==> src/rtl/fp_align_shifter.sv <==
// Iterative right-shift alignment unit for the FPU adder path.
// Shifts {mant,GR} right by up to STEP bits per cycle, accumulating a sticky bit.
module fp_align_shifter #(
  parameter int unsigned IN_WIDTH    = 11,
  parameter int unsigned SHAMT_WIDTH = 5,
  parameter int unsigned STEP        = 4
) (
  input  logic                   clk,
  input  logic                   rst_n,
  input  logic                   in_valid,
  output logic                   in_ready,
  input  logic [IN_WIDTH-1:0]    in_mant,
  input  logic [SHAMT_WIDTH-1:0] in_shamt,
  input  logic                   flush,
  output logic                   out_valid,
  input  logic                   out_ready,
  output logic [IN_WIDTH+1:0]    out_mant,
  output logic                   out_sticky,
  output logic                   out_zero
);

  localparam int unsigned W  = IN_WIDTH + 2;
  localparam int unsigned RW = SHAMT_WIDTH + 1;
  localparam logic [RW-1:0] W_R    = RW'(W);
  localparam logic [RW-1:0] STEP_R = RW'(STEP);
  localparam logic [W-1:0]  ONES   = '1;

  typedef enum logic [1:0] {IDLE, SHIFT, HOLD} state_t;

  state_t        state, state_nxt;
  logic [W-1:0]  acc, acc_nxt;
  logic          sticky, sticky_nxt;
  logic [RW-1:0] rem, rem_nxt;

  logic [RW-1:0] shamt_ext, shamt_clamped, s;
  logic [W-1:0]  mask;

  always_comb begin
    shamt_ext     = {1'b0, in_shamt};
    // Shifting past the full width only moves everything into sticky.
    shamt_clamped = (shamt_ext > W_R) ? W_R : shamt_ext;
    s             = (rem > STEP_R) ? STEP_R : rem;
    mask          = ~(ONES << s);
  end

  always_comb begin
    state_nxt  = state;
    acc_nxt    = acc;
    sticky_nxt = sticky;
    rem_nxt    = rem;
    case (state)
      IDLE: begin
        if (in_valid) begin
          acc_nxt    = {in_mant, 2'b00};
          sticky_nxt = 1'b0;
          rem_nxt    = shamt_clamped;
          state_nxt  = (shamt_clamped == '0) ? HOLD : SHIFT;
        end
      end
      SHIFT: begin
        sticky_nxt = sticky | (|(acc & mask));
        acc_nxt    = acc >> s;
        rem_nxt    = rem - s;
        if (rem == s) state_nxt = HOLD;
      end
      HOLD: begin
        if (out_ready) state_nxt = IDLE;
      end
      default: state_nxt = IDLE;
    endcase
    if (flush) begin
      state_nxt  = IDLE;
      acc_nxt    = '0;
      sticky_nxt = 1'b0;
      rem_nxt    = '0;
    end
  end

  always_ff @(posedge clk or negedge rst_n) begin
    if (!rst_n) begin
      state  <= IDLE;
      acc    <= '0;
      sticky <= 1'b0;
      rem    <= '0;
    end else begin
      state  <= state_nxt;
      acc    <= acc_nxt;
      sticky <= sticky_nxt;
      rem    <= rem_nxt;
    end
  end

  assign in_ready   = (state == IDLE);
  assign out_valid  = (state == HOLD);
  assign out_mant   = acc;
  assign out_sticky = sticky;
  assign out_zero   = (acc == '0) && !sticky;

endmodule
==> config.mk <==
export PLATFORM = ihp-sg13g2
export DESIGN_NAME = fp_align_shifter
export DESIGN_NICKNAME = d
export VERILOG_FILES = /design/src/rtl/fp_align_shifter.sv
export SDC_FILE = /design/constraint.sdc
export NUM_CORES = 1
export LEC_CHECK = 0
export ABC_AREA = 1
export BUFFER_PORTS_ARGS = -buffer_cell sg13g2_buf_1
export CAP_MARGIN = 40
export CORE_MARGIN = 35
export CORE_UTILIZATION = 25
export DETAILED_ROUTE_END_ITERATION = 12
export HOLD_SLACK_MARGIN = 0.03
export PLACE_DENSITY_LB_ADDON = 0.3
export SYNTH_ARGS = -nofsm -noshare
export SYNTH_HDL_FRONTEND = slang
export SYNTH_SLANG_ARGS = --single-unit
export TNS_END_PERCENT = 20
==> constraint.sdc <==
create_clock -name clk -period 1.1 [get_ports clk]
set_input_delay 0.055 -clock clk [delete_from_list [all_inputs] [get_ports clk]]
set_output_delay 0.055 -clock clk [all_outputs]
set_load 0.01 [all_outputs]
Word level (Yosys, flattened, before mapping)
Cells that the tools add are included.

Output and inout bits: 17. Bits in registers: 22. Input port bits: 21.

Magnitude comparators: 2. Muxes and demuxes: 17. Add/subtract/negate cells: 1. Shift-type cells: 2. Bitwise gates (word level): 3. Equality and inequality tests: 6. Reductions and logical operators: 9.

Operator list (count): 13-bit 2-to-1 mux (2); 13-bit one-hot mux with 2 select lines (1); 6-bit 2-to-1 mux (3); 13-bit AND (1); 13-bit zero test (1); 13-bit NOT (1); 13-bit OR reduction (1); 13-bit by 6-bit << shifter with 13-bit output, first input constant (1); 13-bit by 6-bit right shift with 13-bit output (1); 6-bit one-hot mux with 2 select lines (1); 2-bit 2-to-1 mux (5); 6-bit == test (1); 6-bit by 3-bit greater-than comparator with 1-bit output, second input constant (1); 6-bit zero test (1); 3-bit by 2-bit != test with 1-bit output, second input constant (2); 2-bit one-hot mux with 3 select lines (1); 6-bit subtractor (1); 5-bit by 4-bit greater-than comparator with 1-bit output, second input constant (1); 5-bit 2-to-1 mux (1); 3-bit != test, second input constant (1); 3-bit AND reduction (1); 3-bit nonzero test (1); 2-bit by 1-bit == test with 1-bit output, second input constant (1); 2-bit == test, second input constant (1); other kinds (7) (8).

Longest topological paths before layout
Gate-level depths: netlist (run 1).

Depth after elaboration: 9. Gate-level depth with buffers: 10. Mapped depth without buffers: 10.

Worst setup path after synthesis (run 1)
No wires, ideal clock.

Kind: reg2reg. From: register rem[2]. To: register acc[5] (netlist: out_mant[5]). Slack: 0.038 ns. Setup time: 0.118 ns. Arrival: 0.944 ns. Path buffers: 0. Required time: 0.982 ns. Cell stages (with the launch flop): 10. Path through: dfrbpq_1 nor2_2 nand2_2 nor2b_2 nand2_1 nand3_1 nor2b_2 nand2_1 nand2_2 nand2_2.

Longest elaborated chain between the ends: 5.

Ends and longest elaborated chain: start: declaration (RTL line 33) `logic [RW-1:0] rem, rem_nxt;`; start signal: assignment (RTL line 89) `rem <= rem_nxt;`; 6-bit by 3-bit greater-than comparator with 1-bit output (RTL line 42) `s = (rem > STEP_R) ? STEP_R : rem;`; 6-bit 2-to-1 mux * (RTL line 42); 13-bit by 6-bit right shift with 13-bit output * (RTL line 62) `acc_nxt = acc >> s;`; 13-bit one-hot mux with 2 select lines * (RTL line 51) `case (state)`; 13-bit 2-to-1 mux * (RTL line 71) `if (flush) begin`; end signal: assignment (RTL line 87) `acc <= acc_nxt;`; end: declaration (RTL line 31) `logic [W-1:0] acc, acc_nxt;`.

Every way passes the cells marked *; elsewhere a longest branch is shown, timed or not. A chain may end at the register's enable or synchronous reset.

Worst setup path after layout (run 1)
From: register rem[5]. To: register acc[6] (netlist: out_mant[6]).

The elaborated chain is that of the path after synthesis.

==> results of run 1 <==
## cell usage in the layout, fill, tap and decap left out, types with 3 or more instances in the layout
master,netlist,final
nor2_2,2,5
nor3_1,6,3
buf_1,1,65
nand2_2,6,9
buf_4,2,10
nor2_1,18,15
buf_2,2,7
a21oi_1,10,10
nand2b_1,4,4
dfrbpq_1,22,21
inv_2,1,3
a22oi_1,8,8
nand2_1,67,64
a21o_1,4,4
o21ai_1,22,22
nor3_2,0,3
nand3_1,27,27
inv_1,29,29
nand3b_1,4,4
nand4_1,3,3
## critical path: stages, from the launching register on
cell and delay, ns:
dfrbpq_2 0.19, nor2_2 0.10, nand2_2 0.12, nor2b_2 0.10, buf_2 0.11, nand2b_1 0.06
nand3_1 0.04, nand2_1 0.05, nor2b_1 0.06, nand2_1 0.05, nand2_1 0.04, nand2_1 0.04
## sequential cells by signal, indices dropped and copies added (netlist names)
signal      count
out_mant       13
state           2
out_sticky      1
rem             6
## synth_stat cells (all sizes together)
cell type	count
nand2	73
inv	30
nand3	27
dfrbpq	22
o21ai	22
nor2	20
a21oi	10
a22oi	8
buf	6
nor3	6
a21o	4
nand2b	4
nand3b	4
nor2b	4
nand4	3
nor4	3
## logic make-up (layout without fill, tap and decap cells)
kind of cell / after synthesis / in the layout / share of synthesized area (%)
buf+inv: 36 / 115 / 8.25
flops: 22 / 22 / 36.6
simple gates: 144 / 144 / 40.7
compound gates: 44 / 44 / 14.5
## metal layers
| layer | GRT usage [%] | up-vias | share of wire [%] |
|---|---|---|---|
| Metal1 | - | 989 | - |
| Metal2 | 7.05 | 810 | 42 |
| Metal3 | 6.92 | 51 | 53 |
| Metal4 | 0 | 7 | 4.0 |
| Metal5 | 0 | - | 0.71 |
## report_power, final
group / internal (mW) / switching, mW
Sequential: 1.42 / 0.189
Combinational: 0.676 / 1.07
Clock: 0.173 / 0.192
## worst paths after layout
kind	end	from	depth (start not counted)
max	out_mant[6]	rem[5]	11
min	rem[1]	in_shamt[1]	3
max reg2reg	out_mant[6]	rem[5]	11
min reg2reg	rem[1]	rem[1]	2
max in group asynchronous	out_mant[5]	rst_n	2
min in group asynchronous	out_mant[12]	rst_n	1
## layout make-up
| class | count | area [um2] | area share (%) |
|---|---|---|---|
| timing repair buffer | 78 | 631 | 17.3 |
| clock buffer | 5 | 72.6 | 1.99 |
| sequential | 22 | 1080 | 29.6 |
| clock inverter | 2 | 10.9 | 0.299 |
| inverter | 30 | 169 | 4.63 |
| multi-input combinational | 188 | 1680 | 46.1 |
## metrics by stage
step	setup TNS (ns)	cells	cell area, um2
finish	0	325	3650
global route	-0.660	325	3650
CTS	0	319	3520
detailed placement	-0.0680	311	3420
global placement	-0.144	311	3420
floorplan	0	246	2950
## what timing repair did
item / in CTS / in global routing
setup buffers: 1 / 6
pin swaps: 1 / 14
gates resized for setup: 1 / 19
setup endpoints to repair: 2 / 16
==> metrics.md, run 1 <==
| Metric | Value |
|---|---|
| Status | complete, no violations |
| Post-layout min period | 1.08 ns |
| Total length of routed Metal4 wires | around 330 um |
| Hold_buf cts | 0 |
| H-tree depth | 2 |
| Syn_area_per_cell | 12.0 um2 |
| Syn Nets | about 270 |
| Crit path kind | register to register |
| Max-fanout violation count | 0 |
| Worst-path clk slew | 0.05 ns |
| Overflow after GRT | 0 |
| Clk Latency, worst-skew pair | roughly 0.2 ns |
| CP required | approximately 1.2 ns |
| Via count | around 1900 |
| First-pass GRT wire length | around 12 mm |
| Period utilization | a little over nine tenths |
| Static Leak | about 470 nW |
| Fill count | ~770 |
| CTS Root Cell | buf_4 |
| Design Power | between 3 and 4 mW |
| Hold Vio Cnt, Final | 0 |
| Clock skew | roughly 0.0063 ns |
| Critical Path AT | around 1.2 ns |
| Ys Warns | 1 |
| Area of the mapped netlist | approximately 0.0029 mm2 |
| Cells after synthesis | 246 |
| Area delta synth->final | 23.6% |
| Worst-Margin Slew | approximately 0.21 ns |
| WL/cell | around 25 um |
| Post-layout util | 32.9% |
| Initial DRC count | about 110 |
| Post-synth top area share | between 30% and 40% |
| Initial antenna violation count | 0 |
| Startpoint types | register |
| Die width | around 180 um |
| Vias in the first global route | 1908 |
| CTS buffer count | 5 |
| Register area share after synthesis | ~37% |
| Min-delay worst type | input port to register |
| Tap Cells | 0 |
| Pre-CTS setup slack | -0.0680 ns |
| Metal3 Routed Length | about 4.4 mm |
| Nets@finish | ~350 |
| Detail Placement HPWL | between 6 and 7 mm |
| Routed Metal2 length | 3.44 mm |
| Inserted Diodes | 0 |
| RSZ-0062 raised after global routing | true |
| Final Setup Violations | 0 |
| DR pass1 iterations | 4 |
| Rel. slew slack | 91.5% |
| DRC violations left | 0 |
| Largest net degree at the start of global routing | 9 |
| # IOs | 38 |
| # rows | 27 |
| CTS sink cnt | 22 |
| Longest Clk Path Bufs | 2 |
| Yosys reg bits | 22 |
| Full die area | ~0.032 mm2 |
| Fmax | between 0.9 and 1 GHz |
| Initial core utilization | roughly a quarter |
| Post-route worst setup slack | about 0.022 ns |
| DR vias/cell | about 5.7 |
| Fin. max-slew vios | 0 |
| Post-route ant nets | 0 |
| Min Hold Slack | roughly 0.048 ns |
| IO buf count | 37 |
| Power density over the cells | between 1000 and 1500 mW/mm2 |
| Die Ht | 179 um |
| R2R setup slack | about 0.022 ns |
| Max-capacitance violation count | 0 |
| Tot GR Track Use | around 3.5% |
| Synth area leader | dfrbpq_1 |
| Worst Setup End Kind | register |
| CORE AREA | about 0.011 mm2 |
| Final wirelength | between 8 and 9 mm |
| Crit path max fanout | 5 |
| Routability congestion estimate | about 0.51 |
| Cell variety after synth | 23 |
| CTS tree | built |
| Fraction of layout cells with a size suffix above 1 | between 10 and 15% |
| Maximum vdd drop | ~17 mV |
| Ranking of synthesized cells by area | dfrbpq_1, nand2_1, nand3_1 |
No activity file was read; power rests on OpenSTA's default activity.
==> inputs of run 2 (changes only) <==
--- a/config.mk
+++ b/config.mk
@@ -9,7 +9,7 @@
 export BUFFER_PORTS_ARGS = -buffer_cell sg13g2_buf_1
 export CAP_MARGIN = 40
 export CORE_MARGIN = 35
-export CORE_UTILIZATION = 25
+export CORE_UTILIZATION = 30
 export DETAILED_ROUTE_END_ITERATION = 12
 export HOLD_SLACK_MARGIN = 0.03
 export PLACE_DENSITY_LB_ADDON = 0.3
==> metrics.md, run 2 (same netlist as run 1, synthesis figures left out) <==
| Metric | Value |
|---|---|
| CTS buffer count | 5 |
| Maximum vdd drop | roughly 9.1 mV |
| Max reg flops | 13 |
| DR pass1 iterations | 4 |
| Tap Cells | 0 |
| CP peak stage delay | ~0.19 ns |
| Clock skew | about 0.0036 ns |
| Post-layout min period | around 1.1 ns |
| Power density over the cells | around 1000 mW/mm2 |
| Fin. max-slew vios | 0 |
| Period utilization | 100% |
| CTS tree | built |
| Vias in the first global route | 1921 |
| Max-capacitance violation count | 0 |
| WL/cell | approximately 25 um |
| DRC violations left | 0 |
| Startpoint types | register |
| Worst-Margin Slew | approximately 0.22 ns |
| Clk Latency, worst-skew pair | around 0.19 ns |
| Worst Setup End Kind | register |
| Inst Count DP | between 300 and 400 |
| RSZ-0062 raised after global routing | true |
| Hold Crit Depth | 3 |
| Fill count | ~660 |
| Cell mode on critical path | nand2_1 |
| Area delta synth->final | 24.1% |
| Inserted Diodes | 0 |
| Routability congestion estimate | about 0.51 |
| Critical Path AT | between 1 and 1.5 ns |
| Hold Vio Cnt, Final | 0 |
| Final wirelength | ~8.3 mm |
| Violated checks | negative setup slack |
| Post-route worst setup slack | -0.00501 ns |
| Status | finished with violations |
| Crit path max fanout | 5 |
| Overflow after GRT | 0 |
| Die Ht | around 170 um |
| Min-delay worst type | input port to register |
| Die width | 169 um |
| H-tree depth | 2 |
| Static Leak | around 360 nW |
| Slowest CP cell | dfrbpq_2 |
| CTS Root Cell | buf_4 |
| Fraction of layout cells with a size suffix above 1 | a little under an eighth |
| Max-fanout violation count | 0 |
| CTS sink cnt | 22 |
| Nets@finish | 354 |
| CP required | between 1 and 1.5 ns |
| Tot GR Track Use | approximately 3.9% |
| DR vias/cell | 5.77 |
| Commonest non-fill, non-tap cells in the layout | buf_1, nand2_1, inv_1 |
| IO buf count | 37 |
| R2R depth | 9 |
| Largest net degree at the start of global routing | 9 |
| Pre-CTS setup slack | -0.00190 ns |
| Hold_buf cts | 0 |
| First-pass GRT wire length | around 13 mm |
| Via count | between 1500 and 2000 |
| # rows | 25 |
| Longest Clk Path Bufs | 2 |
| Crit path kind | register to register |
| CORE AREA | ~0.0093 mm2 |
| # IOs | 38 |
| Initial DRC count | 71 |
| Post-route ant nets | 0 |
| Most common cell after layout, fill and taps aside | buf_1 |
| Detail Placement HPWL | around 7 mm |
| Fmax | ~0.90 GHz |
| Fin cells | around 330 |
| Worst-path clk slew | approximately 0.050 ns |
| Initial antenna violation count | 0 |
| Full die area | 0.0286 mm2 |
| Cell Chain, Critical Path | nor2_2 > buf_1 > nand4_1 > nand3_1 > nand2_1 > nor2_1 > nand2_1 > nand2_1 > nand2_1 |
| Rel. slew slack | approximately 91% |
| Initial core utilization | 31.6% |
| Final Setup Violations | 2 |
## run 2: timing repair
action	in CTS	in global routing
endpoints found under the hold margin	0	0
endpoints found under the setup margin	5	21
gates resized for setup	3	14
gates cloned	0	0
setup buffers	0	8
pin swaps	0	16
## run 2: worst max-delay path, delay by kind of cell (launching register included)
kind	cells	cell delay, ns
buffers and inverters	1	0.15
DFF	1	0.19
and+or+nand+nor	8	0.66
## run 2: final cells by class
cell class	count	area, um2	area share (%)
Clock buffer	5	72.6	1.98
Clock inverter	2	10.9	0.298
Inverter	30	169	4.61
Multi-Input combinational cell	188	1650	45.2
Sequential cell	22	1080	29.5
Timing Repair Buffer	86	673	18.4
## run 2: power breakdown
| group | internal, mW | switching [mW] |
|---|---|---|
| Combinational | 0.694 | 1.09 |
| Sequential | 1.43 | 0.180 |
| Clock | 0.173 | 0.189 |
| Total | 2.29 | 1.46 |
## run 2: worst paths after layout
check	from	end	slack, ns
max	rem[2]	out_mant[4]	-0.005
min	in_mant[8]	out_mant[10]	0.06
max reg2reg	rem[2]	out_mant[4]	-0.005
min reg2reg	out_sticky	out_sticky	0.34
max in group asynchronous	rst_n	rem[3]	0.68
min in group asynchronous	rst_n	out_mant[0]	0.21
## run 2: routing by layer
metal,routed length (um),track usage (%),vias to the layer above
Metal1,-,-,1004
Metal2,3980,8.44,876
Metal3,4090,7.12,43
Metal4,251,0,0
Metal5,0,0,-
## run 2: stage by stage
step	hold slack (ns)	util, %	instance area, um2	total power, mW	setup TNS, ns
5_1_grt	0.0568	39.1	3660	4.05	-0.825
3_3_place_gp	0.271	36.9	3450	3.28	-0.0178
2_1_floorplan	0.152	-	2950	2.63	0
4_1_cts	0.0578	37.9	3540	3.67	-0.0242
3_5_place_dp	0.265	36.9	3450	3.29	-0.00266
6_report	0.0643	39.1	3660	3.75	-0.00758
==> inputs of run 3 (changes only) <==
--- a/config.mk
+++ b/config.mk
@@ -8,8 +8,10 @@
 export ABC_AREA = 1
 export BUFFER_PORTS_ARGS = -buffer_cell sg13g2_buf_1
 export CAP_MARGIN = 40
+export CELL_PAD_IN_SITES_DETAIL_PLACEMENT = 1
+export CELL_PAD_IN_SITES_GLOBAL_PLACEMENT = 2
 export CORE_MARGIN = 35
-export CORE_UTILIZATION = 30
+export CORE_UTILIZATION = 33
 export DETAILED_ROUTE_END_ITERATION = 12
 export HOLD_SLACK_MARGIN = 0.03
 export PLACE_DENSITY_LB_ADDON = 0.3
==> constraint.sdc (replaced) <==
create_clock -name clk -period 1.18 [get_ports clk]
set_input_delay 0.059 -clock clk [delete_from_list [all_inputs] [get_ports clk]]
set_output_delay 0.059 -clock clk [all_outputs]
set_load 0.01 [all_outputs]
==> metrics.md, run 3 (same netlist as run 1, synthesis figures left out) <==
| Metric | Value |
|---|---|
| Fill count | 699 |
| CTS buffer count | 5 |
| Post-route worst setup slack | 0.0329 ns |
| Final Cell Area | around 0.0036 mm2 |
| Power density over the cells | approximately 1000 mW/mm2 |
| # IOs | 38 |
| Static Leak | about 280 nW |
| CP peak stage delay | 0.20 ns |
| Final Setup Violations | 0 |
| Fraction of layout cells with a size suffix above 1 | 10.5% |
| CTS sink cnt | 22 |
| Setup TNS | 0 ns |
| Final wirelength | around 8.7 mm |
| Maximum vdd drop | slightly below 6 mV |
| Hold Vio Cnt, Final | 0 |
| Design Power | ~3.5 mW |
| Area delta synth->final | 21.5% |
| Post-layout min period | between 1 and 1.5 ns |
| Detail Placement HPWL | ~7.0 mm |
| Post-route ant nets | 0 |
| Inserted Diodes | 0 |
| Via count | around 1900 |
| Crit path buffers/inverters | 1 |
| WL/cell | roughly 27 um |
| Crit path max fanout | 5 |
| # rows | 24 |
| Worst Setup End Kind | register |
| Total length of routed Metal4 wires | approximately 150 um |
| Max-fanout violation count | 0 |
| Vias in the first global route | around 2000 |
| Crit Reg-Reg Startpoint | rem[5] |
| DR pass1 iterations | 4 |
| Worst-Margin Slew | approximately 0.23 ns |
| Period utilization | 97.2% |
| CP required | roughly 1.3 ns |
| Hold_sp | in_mant[9] |
| Metal3 Routed Length | ~4.2 mm |
| CORE AREA | around 0.0085 mm2 |
| Max-capacitance violation count | 0 |
| Overflow after GRT | 0 |
| Nets@finish | between 300 and 400 |
| Initial core utilization | between 30% and 40% |
| CTS tree | built |
| Tot GR Track Use | between 4 and 5% |
| Longest Clk Path Bufs | 2 |
| First-pass GRT wire length | 12.6 mm |
| Die Ht | ~160 um |
| Tap Cells | 0 |
| Fin. max-slew vios | 0 |
| Worst-path clk slew | about 0.050 ns |
| DR vias/cell | approximately 5.8 |
| IO buf count | 37 |
| Fmax | slightly below 0.9 GHz |
| DRC violations left | 0 |
| H-tree depth | 2 |
| Largest net degree at the start of global routing | 9 |
| Hold_buf cts | 0 |
| Post-layout util | 42.0% |
| Placed Area | about 0.0033 mm2 |
| Initial antenna violation count | 0 |
| Crit path from | rem[5] |
| Most common cell after layout, fill and taps aside | buf_1 |
| Cell Chain, Critical Path | nor2_2 > nand2_2 > nor2b_2 > buf_2 > nand2_1 > nand3_1 > nor2b_2 > nand2_1 > nand2_2 > nand2_2 |
| Max reg flops | 13 |
| Cell mode on critical path | nand2_2 |
| Crit path max-delay family | simple AND/OR/NAND/NOR gates |
| Min-delay worst type | input port to register |
| Routed Metal2 length | approximately 4.3 mm |
| Initial DRC count | 93 |
| Clock skew | around 0.0025 ns |
| Critical Path AT | between 1 and 1.5 ns |
| CTS Root Cell | buf_4 |
| Clk Latency, worst-skew pair | around 0.20 ns |
| Startpoint types | register |
| Die width | approximately 160 um |
| Rel. slew slack | between 90% and 100% |
| Max layer used | Metal4 |
| RSZ-0062 raised after global routing | true |
| Slowest CP cell | dfrbpq_2 |
| Full die area | 0.0271 mm2 |
| Routability congestion estimate | about 0.51 |
| Status | complete, no violations |
| Pre-CTS setup slack | -0.0179 ns |
| Crit path kind | register to register |
| Commonest non-fill, non-tap cells in the layout | buf_1, nand2_1, inv_1 |
run 3: changes by cell type in the layout (fill, tap and decap cells not counted), sizes merged:
cell and change:
buf -9
run 3: tightest hold or removal path: cells and delay by family:
family                 cells  cell delay, ns
buffers and inverters      1            0.05
AOI/OAI and AO/OA          2            0.12
run 3: stage by stage:
step	hold WS, ns	cells
6_report	0.0730	324
5_1_grt	0.0716	324
4_1_cts	0.0696	307
2_1_floorplan	0.156	246
3_3_place_gp	0.267	300
3_5_place_dp	0.278	300
run 3: path summary, 6_finish.rpt:
check	endpoint	slack, ns	cells past startpoint
worst min-delay path	out_mant[11]	0.07	3
worst max-delay path	out_mant[5]	0.03	10
worst max register to register	out_mant[5]	0.03	10
worst min register to register	rem[5]	0.31	1
max in group asynchronous	rem[4]	0.68	2
min in group asynchronous	out_mant[10]	0.20	1
run 3: repair_timing:
item | CTS | global route
endpoints found under the setup margin | 3 | 14
pin swaps | 0 | 9
setup buffers | 0 | 17
resized for setup | 1 | 15
run 3: final cells by class:
type,count,area [um2],share of cell area (%)
inverter,30,165,4.61
timing repair buffer,77,591,16.5
multi-input combinational,188,1660,46.4
clock inverter,2,10.9,0.304
clock buffer,5,72.6,2.03
sequential,22,1080,30.2
run 3: report_power, final:
part           internal [mW]  switching (mW)
Sequential              1.33           0.179
Clock                  0.161           0.177
Combinational          0.620            1.04
run 3: per-layer routing:
metal | up-vias | track usage, %
Metal4 | 0 | 0
Metal2 | 879 | 9.74
Metal3 | 26 | 7.41
Metal1 | 984 | -
Metal5 | - | 0
